`src/rtl/mux8_arb_pkg.sv`:
```
// rtl/mux8_arb_pkg.sv - shared types, widths and rotating-priority pick for the 8:1 mux arbiter
package mux8_arb_pkg;

  localparam int NREQ   = 8;
  localparam int SEL_W  = 3;
  localparam int HOLD_W = 4;

  typedef enum logic {IDLE, GRANT} state_e;

  // Returns {found, index}: first set bit of mask searching ptr+1, ptr+2, ... with ptr itself last.
  function automatic logic [SEL_W:0] rr_pick(input logic [NREQ-1:0] mask,
                                             input logic [SEL_W-1:0] ptr);
    logic [SEL_W:0]   res;
    logic [SEL_W-1:0] idx;
    res = '0;
    for (int i = NREQ; i >= 1; i--) begin
      idx = ptr + SEL_W'(i);
      if (mask[idx]) res = {1'b1, idx};
    end
    return res;
  endfunction

endpackage

```
`src/rtl/mux8_sel.sv`:
```
// rtl/mux8_sel.sv - gated 8:1 single-bit select of din by sel
module mux8_sel
  import mux8_arb_pkg::*;
(
  input  logic [NREQ-1:0]  din,
  input  logic [SEL_W-1:0] sel,
  input  logic             sel_valid,
  output logic             y
);

  // Forced low without a grant so y never carries a stale or unknown bit.
  assign y = sel_valid & din[sel];

endmodule

```
`src/rtl/mux8_rr_arbiter.sv`:
```
// rtl/mux8_rr_arbiter.sv - round-robin 8-way arbiter driving the mux select; burst limit via MUX8_ARB_BURST_LIMIT_EN
module mux8_rr_arbiter
  import mux8_arb_pkg::*;
#(
  parameter int HOLD_MAX = 4
) (
  input  logic             clk,
  input  logic             rst_n,
  input  logic [NREQ-1:0]  req,
  input  logic [NREQ-1:0]  din,
  output logic [NREQ-1:0]  gnt,
  output logic [SEL_W-1:0] sel,
  output logic             sel_valid,
  output logic             y
);

  state_e           state_q, state_d;
  logic [SEL_W-1:0] ptr_q, ptr_d;
  logic [NREQ-1:0]  gnt_q, gnt_d;
  logic [SEL_W-1:0] sel_q, sel_d;
  logic             valid_q, valid_d;
  logic [SEL_W:0]   pick_all, pick_oth;
  logic [NREQ-1:0]  others;
  logic             owner_req, force_rot;

  assign others    = req & ~gnt_q;
  assign owner_req = req[sel_q];
  assign pick_all  = rr_pick(req, ptr_q);
  // ptr_q holds the owner while granted, so this search naturally starts just past it.
  assign pick_oth  = rr_pick(others, ptr_q);

`ifdef MUX8_ARB_BURST_LIMIT_EN
  logic [HOLD_W-1:0] hold_cnt_q, hold_cnt_d;

  // hold_cnt counts held edges, so the current cycle is granted cycle hold_cnt+1.
  assign force_rot = (|others) &&
                     (({1'b0, hold_cnt_q} + (HOLD_W+1)'(1)) >= (HOLD_W+1)'(HOLD_MAX));
`else
  assign force_rot = 1'b0;
  if (HOLD_MAX < 1 || HOLD_MAX > 15) begin : g_hold_max_out_of_range
  end
`endif

  always_comb begin
    state_d = state_q;
    ptr_d   = ptr_q;
    gnt_d   = gnt_q;
    sel_d   = sel_q;
    valid_d = valid_q;
`ifdef MUX8_ARB_BURST_LIMIT_EN
    hold_cnt_d = hold_cnt_q;
`endif
    unique case (state_q)
      IDLE: begin
        if (pick_all[SEL_W]) begin
          state_d = GRANT;
          ptr_d   = pick_all[SEL_W-1:0];
          sel_d   = pick_all[SEL_W-1:0];
          gnt_d   = NREQ'(1) << pick_all[SEL_W-1:0];
          valid_d = 1'b1;
`ifdef MUX8_ARB_BURST_LIMIT_EN
          hold_cnt_d = '0;
`endif
        end
      end
      GRANT: begin
        if (owner_req && !force_rot) begin
`ifdef MUX8_ARB_BURST_LIMIT_EN
          if (hold_cnt_q != HOLD_W'(HOLD_MAX)) hold_cnt_d = hold_cnt_q + HOLD_W'(1);
`endif
        end else if (pick_oth[SEL_W]) begin
          ptr_d   = pick_oth[SEL_W-1:0];
          sel_d   = pick_oth[SEL_W-1:0];
          gnt_d   = NREQ'(1) << pick_oth[SEL_W-1:0];
`ifdef MUX8_ARB_BURST_LIMIT_EN
          hold_cnt_d = '0;
`endif
        end else begin
          state_d = IDLE;
          gnt_d   = '0;
          sel_d   = '0;
          valid_d = 1'b0;
        end
      end
      default: state_d = IDLE;
    endcase
  end

  always_ff @(posedge clk or negedge rst_n) begin
    if (!rst_n) begin
      state_q <= IDLE;
      ptr_q   <= SEL_W'(NREQ - 1);
      gnt_q   <= '0;
      sel_q   <= '0;
      valid_q <= 1'b0;
`ifdef MUX8_ARB_BURST_LIMIT_EN
      hold_cnt_q <= '0;
`endif
    end else begin
      state_q <= state_d;
      ptr_q   <= ptr_d;
      gnt_q   <= gnt_d;
      sel_q   <= sel_d;
      valid_q <= valid_d;
`ifdef MUX8_ARB_BURST_LIMIT_EN
      hold_cnt_q <= hold_cnt_d;
`endif
    end
  end

  assign gnt       = gnt_q;
  assign sel       = sel_q;
  assign sel_valid = valid_q;

  mux8_sel u_sel (
    .din       (din),
    .sel       (sel_q),
    .sel_valid (valid_q),
    .y         (y)
  );

endmodule

```
`config.mk`:
```
export PLATFORM = asap7
export DESIGN_NAME = mux8_rr_arbiter
export DESIGN_NICKNAME = d
export VERILOG_FILES = /design/src/rtl/mux8_arb_pkg.sv /design/src/rtl/mux8_sel.sv /design/src/rtl/mux8_rr_arbiter.sv
export SDC_FILE = /design/constraint.sdc
export NUM_CORES = 1
export LEC_CHECK = 0
export BUFFER_PORTS_ARGS = -buffer_cell BUFx2_ASAP7_75t_R
export CORE_MARGIN = 2.5
export CORE_UTILIZATION = 23
export CORNER = BC
export CTS_CLUSTER_SIZE = 25
export DETAILED_ROUTE_END_ITERATION = 12
export GPL_TIMING_DRIVEN = 0
export PLACE_DENSITY = 0.37
export SLEW_MARGIN = 20
export SYNTH_ARGS = -nofsm -noshare
export SYNTH_HDL_FRONTEND = slang
export SYNTH_HIERARCHICAL = 1
export SYNTH_MINIMUM_KEEP_SIZE = 0
export SYNTH_SLANG_ARGS = --single-unit
```
`constraint.sdc`:
```
# times in ps, capacitances in fF
create_clock -name clk -period 380 [get_ports clk]
set_clock_uncertainty 15 [all_clocks]
set_input_delay 38 -clock clk [delete_from_list [all_inputs] [get_ports clk]]
set_output_delay 38 -clock clk [all_outputs]
set_load 2 [all_outputs]
```
==> results.yml, run 1 <==
clocking:
  htreeDepth: 1
  hold_buffers: 1
  clk_pin_slew_worst_paths_ps: 15
  cts_tree: "built"
  numCtsBuffers: 3
  cts-root-buf: "BUFx4"
  clk_path_buf_depth: 2
  cts_resized: 0
  cts_num_sinks: 16
  insertion_delay_ps: 38
  cts_setup_buffers: 0
critical_path:
  cp.arrival_ps: 357
  r2r.worst_path.cells: 10
  critPathCaptureType: "flip-flop"
  reg2reg_to: "gnt[1]$_DFFE_PN0P_"
  r2r_setup_slack_ps: 34
  critPathKind: "reg -> reg"
  r2r_start: "ptr_q[1]$_DFFE_PN1P_"
  cp_max_fo: 10
  startpoint_type: "flip-flop"
  crit_required_ps: 391
synthesis:
  ys_types: 44
  ys_async_sr_fraction_pct: 100.0
  syn_inst: 380
  syn_area_sq_um: 44.47
  avgSynthCellArea_sq_um: 0.1170
  ys_ff_latch: 16
  seq_area_frac_synth_pct: 13.64
  ys.flop_type: "DFFASRHQNx1"
  synth_area_leaders: "DFFASRHQNx1 14%, OA211x2 7.3%, NAND2x1 5.9%"
  synth_largest_area_cell: "DFFASRHQNx1"
  synth_top_area_share_pct: 13.64
  synth_warnings: 33
floorplan:
  die_y_um: 18.90
  start_util_pct: 23.83
  die-area_sq_um: 357.4
  placementRows: 50
  ios: 31
  die_w_um: 18.90
  core-area_sq_um: 186.6
timing:
  setup_tns_ps: 0
  fmax_mhz: 2890
  hold_viol_final: 0
  rsz0062_at_grt: "no"
  tightestPinTransition_ps: 60.49
  slew_headroom_pct: 81.10
  period_share_pct: 91.07
  min_period_ps: 346.1
  drv_slew: 0
  setup_viol: 0
drt:
  wl_um: 1462
  ant_nets: 0
  dr.pass1.iters: 4
  routed-wl-m4_um: 128
  drt_iter0_drc: 96
  via_per_inst: 7.705
  drc: 0
  wl_per_cell_um: 2.769
  wirelength_m2_um: 595
  wl_m3_um: 722
  vias: 4068
cells_and_area:
  multi_input_area_sq_um: 34.86
  areaGrowthSynthToFinish_pct: 13.64
  regArea_sq_um: 6.065
  final_layout_size_suffix_gt1_share_pct: 38.32
  num-nets-final: 448
  fillCellCount: 911
  antenna_cells: 0
placement:
  gp_congestion: 0.5685
  numPortBuffers: 29
  dpl.hpwl_um: 1211
flow_run:
  drv_cap: 0
grt:
  grt_first_pass_wirelength_um: 2169
  track_usage_pct: 4.776
  grt_remaining_overflow: 0
  grt_pass1_vias: 3771
  grt_max_degree: 17
run_status:
  status: "finished clean"
hold_path:
  hold_path.class: "in -> async"
-- layout by cell type, fill, tap and decap left out, drive strengths merged, types with 2 or more instances in the layout --
cell type	count
OA21	22
OR3	19
AND3	22
AND4	10
TIEHI	16
AOI211	4
AOI221	3
AO22	12
OA211	28
NOR3	3
OR4	10
NOR2	18
BUF	56
DFFASRHQN	16
AO211	6
AO32	3
OR2	7
NAND2	30
AND2	23
AO21	22
OA31	4
OAI21	21
XNOR2	5
INV	31
AO31	2
AO221	15
AOI22	8
AOI21	6
-- routing by layer --
metal	share of wire [%]	global-route usage, %	vias up
M4	8.8	1.670	10
M6	0	0	0
M1	-	-	1519
M3	49	10.03	200
M7	0	0	-
M5	0.96	0.4644	0
M2	41	10.74	2339
-- sequential cells by signal, summed over array words and instances (netlist names) --
register,count
gnt,8
ptr_q,3
sel,3
sel_valid,1
state_q,1
-- worst max-delay path by stage --
stage | start | to | cells past startpoint
floorplan | ptr_q[1]$_DFFE_PN1P_ | gnt[1]$_DFFE_PN0P_ | 10
global placement | ptr_q[1]$_DFFE_PN1P_ | gnt[1]$_DFFE_PN0P_ | 9
detailed placement | ptr_q[1]$_DFFE_PN1P_ | gnt[3]$_DFFE_PN0P_ | 10
CTS | ptr_q[1]$_DFFE_PN1P_ | gnt[3]$_DFFE_PN0P_ | 10
global route | ptr_q[1]$_DFFE_PN1P_ | gnt[1]$_DFFE_PN0P_ | 9
finish | ptr_q[1]$_DFFE_PN1P_ | gnt[1]$_DFFE_PN0P_ | 10
-- cell type report --
class	count	area share (%)
plain buffers	23	4.183
clock buffers	3	0.6059
multi-input cells	309	68.98
repair buffers	30	4.328
tie cells	16	1.385
well taps	100	5.770
flip-flops and latches	16	12.00
inverters	31	2.741
-- metrics by stage --
| step | instance area (sq um) | std cells | worst slack [ps] | util [%] | hold slack (ps) |
|---|---|---|---|---|---|
| global placement | 50.16 | 524 | 36.41 | 26.88 | 30.71 |
| finish | 50.53 | 528 | 33.94 | 27.08 | 1.977 |
| floorplan | 45.13 | 395 | 61.64 | - | -2.792 |
| global route | 50.53 | 528 | 23.07 | 27.08 | 2.365 |
| detailed placement | 50.16 | 524 | 36.72 | 26.88 | 31.13 |
| CTS | 50.53 | 528 | 34.96 | 27.08 | 2.500 |
-- Yosys cell counts (9+ instances only) --
| cell type | count |
|---|---|
| NAND2x1 | 30 |
| INVx1 | 29 |
| OA211x2 | 28 |
| AND2x2 | 22 |
| AO21x1 | 22 |
| OA21x2 | 22 |
| AND3x1 | 21 |
| OAI21x1 | 21 |
| OR3x1 | 19 |
| NOR2x1 | 17 |
| DFFASRHQNx1 | 16 |
| AO221x1 | 13 |
| BUFx2 | 13 |
| OR4x1 | 10 |
| AND4x1 | 9 |
| AO22x1 | 9 |
-- worst max-delay path, cell delays in order (launching register included) --
cell and delay, ps:
DFFASRHQNx1 60, BUFx6f 24, BUFx2 27, AND3x1 21, OA31x2 26, OR4x1 33
OA211x2 30, OAI21x1 19, AND5x1 35, AND3x1 18, AO221x2 16
-- kinds of logic (layout without fill, tap and decap cells) --
| group | after synthesis | count (layout) | share of synthesized area [%] |
|---|---|---|---|
| buffers and inverters | 54 | 87 | 7.869 |
| flip-flops | 16 | 16 | 13.64 |
| AO/OA/AOI/OAI | 159 | 159 | 46.13 |
| XOR/XNOR | 6 | 6 | 2.230 |
| other | 1 | 16 | 0.09836 |
| AND/OR/NAND/NOR | 144 | 144 | 30.03 |
Power of run 1 is left out: the tool's default activity adds up to more than one toggle a clock period on the data nets, which glitch-free logic cannot reach.
==> run 2, diff against run 1 <==
--- a/config.mk
+++ b/config.mk
@@ -12,7 +12,7 @@
 export CTS_CLUSTER_SIZE = 25
 export DETAILED_ROUTE_END_ITERATION = 12
 export GPL_TIMING_DRIVEN = 0
-export PLACE_DENSITY = 0.37
+export PLACE_DENSITY = 0.38
 export SLEW_MARGIN = 20
 export SYNTH_ARGS = -nofsm -noshare
 export SYNTH_HDL_FRONTEND = slang
==> constraint.sdc (replaced) <==
# times in ps, capacitances in fF
create_clock -name clk -period 280 [get_ports clk]
set_clock_uncertainty 15 [all_clocks]
set_input_delay 28 -clock clk [delete_from_list [all_inputs] [get_ports clk]]
set_output_delay 28 -clock clk [all_outputs]
set_load 2 [all_outputs]
==> run 2 against run 1 <==
Compared with the run above: the flow now finishes with violations (negative setup slack); sequential share of layout area down 1.4 points; first-iteration DRC count fell by 5.2%; die area unchanged; count of clock-buffer cells in the layout unchanged; worst setup slack got worse by 74 ps; via count increased by 6.9%; wire length grew 4.2%; cell area up 13%; maximum frequency grew 8.2%; utilization grew 3.6 points.
==> results.yml, run 2 (synthesis gave the netlist of run 1 again) <==
run_status:
  status: "complete, but fails checks"
  violations: "negative setup slack"
clocking:
  numCtsBuffers: 3
  cts_num_sinks: 16
  clk_pin_slew_worst_paths_ps: 15
  cts_tree: "built"
  cts-root-buf: "BUFx4"
  insertion_delay_ps: 38
  htreeDepth: 1
  clk_path_buf_depth: 2
floorplan:
  ios: 31
  core-area_sq_um: 186.6
  die-area_sq_um: 357.4
  placementRows: 50
  die_w_um: 18.90
  die_y_um: 18.90
  start_util_pct: 23.83
critical_path:
  crit_family: "compound AO/OA/AOI/OAI gates"
  crit_buf_inv: 3
  cp_max_fo: 10
  crit_chain: "BUFx6f > BUFx12f > AO21x1 > OAI21x1 > AO22x1 > AO221x1 > OA211x2 > OAI21x1 > BUFx6f > AND2x4 > AND4x1 > AO221x1"
  critPathMaxStageDelay_ps: 44
  worst_path_max_delay_cell: "DFFASRHQNx1"
  startpoint_type: "flip-flop"
  critPathCaptureType: "flip-flop"
  crit_required_ps: 291
  cp.arrival_ps: 331
  critPathKind: "reg -> reg"
timing:
  min_period_ps: 319.7
  fmax_mhz: 3127
  timing.final.ws_setup_ps: -39.75
  hold_slack_ps: 5.770
  hold_viol_final: 0
  rsz0062_at_grt: "yes"
  setup_viol: 15
  drv_slew: 0
  tightestPinTransition_ps: 64.80
  slew_headroom_pct: 79.75
  period_share_pct: 114.2
hold_path:
  hold_path.class: "in -> async"
drt:
  wl_um: 1524
  ant_nets: 0
  via_per_inst: 7.434
  dr.pass1.iters: 3
  vias: 4349
  drc: 0
  drt_iter0_drc: 91
  wl_per_cell_um: 2.605
cells_and_area:
  num-nets-final: 505
  layout_commonest_cell: "BUFx3"
  antenna_cells: 0
  final_layout_size_suffix_gt1_share_pct: 48.66
  largest_reg_flops: 8
  areaGrowthSynthToFinish_pct: 28.62
  mostFrequentLayoutCells: "55 x BUFx3, 41 x BUFx2, 28 x INVx1, 28 x OA211x2, 26 x NAND2x1"
grt:
  track_usage_pct: 4.832
  grt_first_pass_wirelength_um: 2196
  grt_max_degree: 14
  grt_pass1_vias: 3878
  grt_remaining_overflow: 0
flow_run:
  drv_cap: 0
placement:
  place_ws_ps: -63.37
  numPortBuffers: 29
  dpl.hpwl_um: 1205
  gp_congestion: 0.5610
-- run 2: cell types whose count changed in the layout (fill, tap and decap cells not counted), moves of 3 or more --
cell	before	now
AND2x2	22	17
AND2x4	1	6
BUFx12f	0	3
BUFx3	5	55
BUFx6f	5	9
NAND2x1	30	26
NAND2x2	0	4
-- run 2: repair_timing --
action | 4_1_cts | 5_1_grt
hold buffers | 4 | 0
setup endpoints to repair | 16 | 15
resized for setup | 28 | 5
gates cloned | 2 | 1
pin swaps | 27 | 14
hold endpoints to repair | 16 | 0
setup buffers | 40 | 11
-- run 2: path summary, 6_finish.rpt --
kind	slack, ps	endpoint	cells after the start	from
setup / recovery	-40	gnt[5]$_DFFE_PN0P_	12	ptr_q[0]$_DFFE_PN1P_
hold / removal	6	ptr_q[0]$_DFFE_PN1P_	4	rst_n
setup reg to reg	-40	gnt[5]$_DFFE_PN0P_	12	ptr_q[0]$_DFFE_PN1P_
hold reg to reg	44	gnt[6]$_DFFE_PN0P_	2	gnt[6]$_DFFE_PN0P_
max in group asynchronous	205	sel[2]$_DFFE_PN0P_	5	rst_n
min in group clk	39	state_q$_DFF_PN0_	6	req[6]
-- run 2: tightest hold or removal path: cells and delay by family --
| family | cells | cell delay, ps |
|---|---|---|
| buf+inv | 4 | 49 |
-- run 2: final cells by class --
cell class	count	area, sq um
inverters	31	1.400
fillers	899	129.4
tie cells	16	0.6998
repair buffers	87	7.392
multi-input cells	309	35.68
plain buffers	23	2.741
flip-flops and latches	16	6.065
well taps	100	2.916
clock buffers	3	0.3062
-- run 2: stage by stage --
stage	instance area, sq um	std cells	utilization, %	setup TNS (ps)
global placement	50.33	524	26.97	-772.1
CTS	55.99	573	30.00	-520.6
global route	57.20	585	30.65	-620.6
floorplan	45.30	395	-	-301.8
finish	57.20	585	30.65	-531.7
detailed placement	50.33	524	26.97	-754.9
-- run 2: per-layer routing --
layer / routed length [um] / global-route usage, % / vias up / part of all wire, %
M7: 0 / 0 / - / 0
M3: 742 / 10.11 / 206 / 49
M1: - / - / 1633 / -
M2: 635 / 11.06 / 2496 / 42
M6: 0 / 0 / 0 / 0
M4: 130 / 1.530 / 14 / 8.5
M5: 15 / 0.4534 / 0 / 0.98
Power of run 2 is left out for the same reason.
==> run 3, diff against run 2 <==
--- a/config.mk
+++ b/config.mk
@@ -5,6 +5,7 @@
 export SDC_FILE = /design/constraint.sdc
 export NUM_CORES = 1
 export LEC_CHECK = 0
+export ABC_AREA = 1
 export BUFFER_PORTS_ARGS = -buffer_cell BUFx2_ASAP7_75t_R
 export CORE_MARGIN = 2.5
 export CORE_UTILIZATION = 23
@@ -13,9 +14,11 @@
 export DETAILED_ROUTE_END_ITERATION = 12
 export GPL_TIMING_DRIVEN = 0
 export PLACE_DENSITY = 0.38
+export SETUP_SLACK_MARGIN = 40.0
 export SLEW_MARGIN = 20
 export SYNTH_ARGS = -nofsm -noshare
 export SYNTH_HDL_FRONTEND = slang
 export SYNTH_HIERARCHICAL = 1
 export SYNTH_MINIMUM_KEEP_SIZE = 0
 export SYNTH_SLANG_ARGS = --single-unit
+export TNS_END_PERCENT = 50
==> run 3 against run 2 <==
Compared with the run above: the flow still finishes with violations (negative setup slack); critical endpoint is now ptr_q[2]$_DFFE_PN1P_; via count is 4.6% lower; critical path depth is 1 higher; maximum frequency is 1.3% higher; hold slack worse by 2.8 ps; utilization is 0.84 points lower; sequential share of layout area is 0.85 points lower; synthesized area is 11% higher; flip-flop and latch count stayed put; highest routed layer unchanged; first-iteration DRC count is 45% lower.
==> results.yml, run 3 <==
run_status:
  status: "complete, but fails checks"
  violations: "negative setup slack"
hold_path:
  hold_path.class: "in -> async"
timing:
  min_period_ps: 315.5
  drv_slew: 0
  slew_headroom_pct: 80.51
  tightestPinTransition_ps: 62.37
  rsz0062_at_grt: "yes"
  hold_viol_final: 0
  period_share_pct: 112.7
  fmax_mhz: 3169
  setup_tns_ps: -500.1
  timing.final.ws_setup_ps: -35.54
  setup_viol: 16
drt:
  via_per_inst: 6.383
  vias: 4149
  wl_um: 1468
  routed-wl-m4_um: 56
  drt_iter0_drc: 50
  wl_per_cell_um: 2.258
  wirelength_m2_um: 626
  wl_m3_um: 729
  dr.pass1.iters: 3
  drc: 0
  ant_nets: 0
placement:
  numPortBuffers: 22
  dpl.hpwl_um: 1178
  gp_congestion: 0.5499
  place_ws_ps: -60.11
  dp.cells: 592
cells_and_area:
  largest_reg_flops: 8
  final_layout_size_suffix_gt1_share_pct: 32.17
  fillCellCount: 1040
  areaGrowthSynthToFinish_pct: 25.74
  fin_cells: 650
  num-nets-final: 563
  mostFrequentLayoutCells: "78 x AOI21x1, 62 x OAI21x1, 52 x NOR2x1, 51 x INVx1, 46 x NAND2x1"
  layout_commonest_cell: "AOI21x1"
  antenna_cells: 0
critical_path:
  cp_max_fo: 10
  cp.arrival_ps: 327
  worst_path_max_delay_cell: "DFFASRHQNx1"
  critPathMaxStageDelay_ps: 50
  crit_top_cell: "BUFx12f"
  critPathKind: "reg -> reg"
  crit_required_ps: 291
  crit_family: "buffers and inverters"
  crit_chain: "BUFx6f > BUFx12f > BUFx12f > BUFx12f > NAND3x2 > AOI21x1 > OA21x2 > BUFx3 > OR4x1 > NOR2x1 > AOI21x1 > BUFx6f > OAI21x1"
  startpoint_type: "flip-flop"
  critPathCaptureType: "flip-flop"
  crit_buf_inv: 6
synthesis:
  synth_largest_area_cell: "AOI21x1"
  synth_top_area_share_pct: 18.40
  ys_ff_latch: 16
  yosys-top-cells-count: "78 x AOI21x1, 62 x OAI21x1, 56 x NOR2x1"
  yosysMostFrequentCell: "AOI21x1"
  avgSynthCellArea_sq_um: 0.1101
  ys.flop_type: "DFFASRHQNx1"
  synth_area_leaders: "AOI21x1 18%, OAI21x1 15%, DFFASRHQNx1 12%"
  syn_inst: 449
  ys_async_sr_fraction_pct: 100.0
  seq_area_frac_synth_pct: 12.26
  ys_types: 31
  syn_area_sq_um: 49.46
  synth_warnings: 33
grt:
  grt_first_pass_wirelength_um: 2216
  grt_max_degree: 17
  grt_remaining_overflow: 0
  grt_pass1_vias: 3900
  track_usage_pct: 4.537
flow_run:
  drv_cap: 0
floorplan:
  ios: 31
  placementRows: 53
  die_y_um: 19.66
  die-area_sq_um: 386.6
  die_w_um: 19.66
  core-area_sq_um: 208.6
  start_util_pct: 23.70
clocking:
  htreeDepth: 1
  cts_tree: "built"
  cts_num_sinks: 16
  numCtsBuffers: 3
  insertion_delay_ps: 38
  clk_pin_slew_worst_paths_ps: 15
  cts-root-buf: "BUFx4"
  clk_path_buf_depth: 2
run 3: final timing paths:
| path | slack (ps) | start | to | cells after the start |
|---|---|---|---|---|
| worst max-delay path | -36 | ptr_q[0]$_DFFE_PN1P_ | ptr_q[2]$_DFFE_PN1P_ | 13 |
| worst min-delay path | 3 | rst_n | sel[0]$_DFFE_PN0P_ | 3 |
| worst max register to register | -36 | ptr_q[0]$_DFFE_PN1P_ | ptr_q[2]$_DFFE_PN1P_ | 13 |
| worst min register to register | 29 | sel[2]$_DFFE_PN0P_ | sel[2]$_DFFE_PN0P_ | 1 |
| max in group asynchronous | 217 | rst_n | ptr_q[1]$_DFFE_PN1P_ | 3 |
| min in group clk | 29 | sel[2]$_DFFE_PN0P_ | sel[2]$_DFFE_PN0P_ | 1 |
run 3: final cells by class:
class	instances	area [sq um]	area share [%]
Timing Repair Buffer	76	6.751	10.86
Clock buffer	4	0.4811	0.7737
Multi-Input combinational cell	347	38.62	62.11
Tap cell	106	3.091	4.971
Tie cell	16	0.6998	1.125
Buffer	25	3.514	5.651
Sequential cell	16	6.065	9.754
Inverter	60	2.960	4.760
run 3: cell families after synthesis:
logic type,count (synthesis),synth area share [%]
buffers and inverters,85,12.00
other,1,0.08844
AOI/OAI and AO/OA,175,39.77
xor gates and xnor gates,5,1.651
and+or+nand+nor,167,34.23
DFF,16,12.26
run 3: routing by layer:
layer	track usage [%]	vias up	share of wire, %
M4	0.5921	32	3.8
M2	10.65	2340	43
M6	0	0	0
M5	1.081	0	3.8
M1	-	1644	-
M3	9.427	133	50
M7	0	-	0
run 3: through the flow:
step / utilization (%) / area [sq um] / hold slack (ps)
after floorplan: - / 50.21 / -12.79
after global placement: 26.32 / 54.91 / 21.39
after detailed placement: 26.32 / 54.91 / 21.54
after CTS: 29.61 / 61.78 / 3.571
after global routing: 29.80 / 62.18 / 4.282
final: 29.80 / 62.18 / 2.951
run 3: repair_timing:
item,in CTS,in global routing
setup buffers,47,4
hold endpoints to repair,16,0
pin swaps,35,11
gates resized for setup,30,1
setup endpoints to repair,17,17
cloned,1,0
hold buffers,2,0
run 3: worst min-delay path, cell delays in order:
cell and delay [ps]:
BUFx2 10, BUFx2 11, BUFx2 30
Power of run 3 is left out for the same reason.
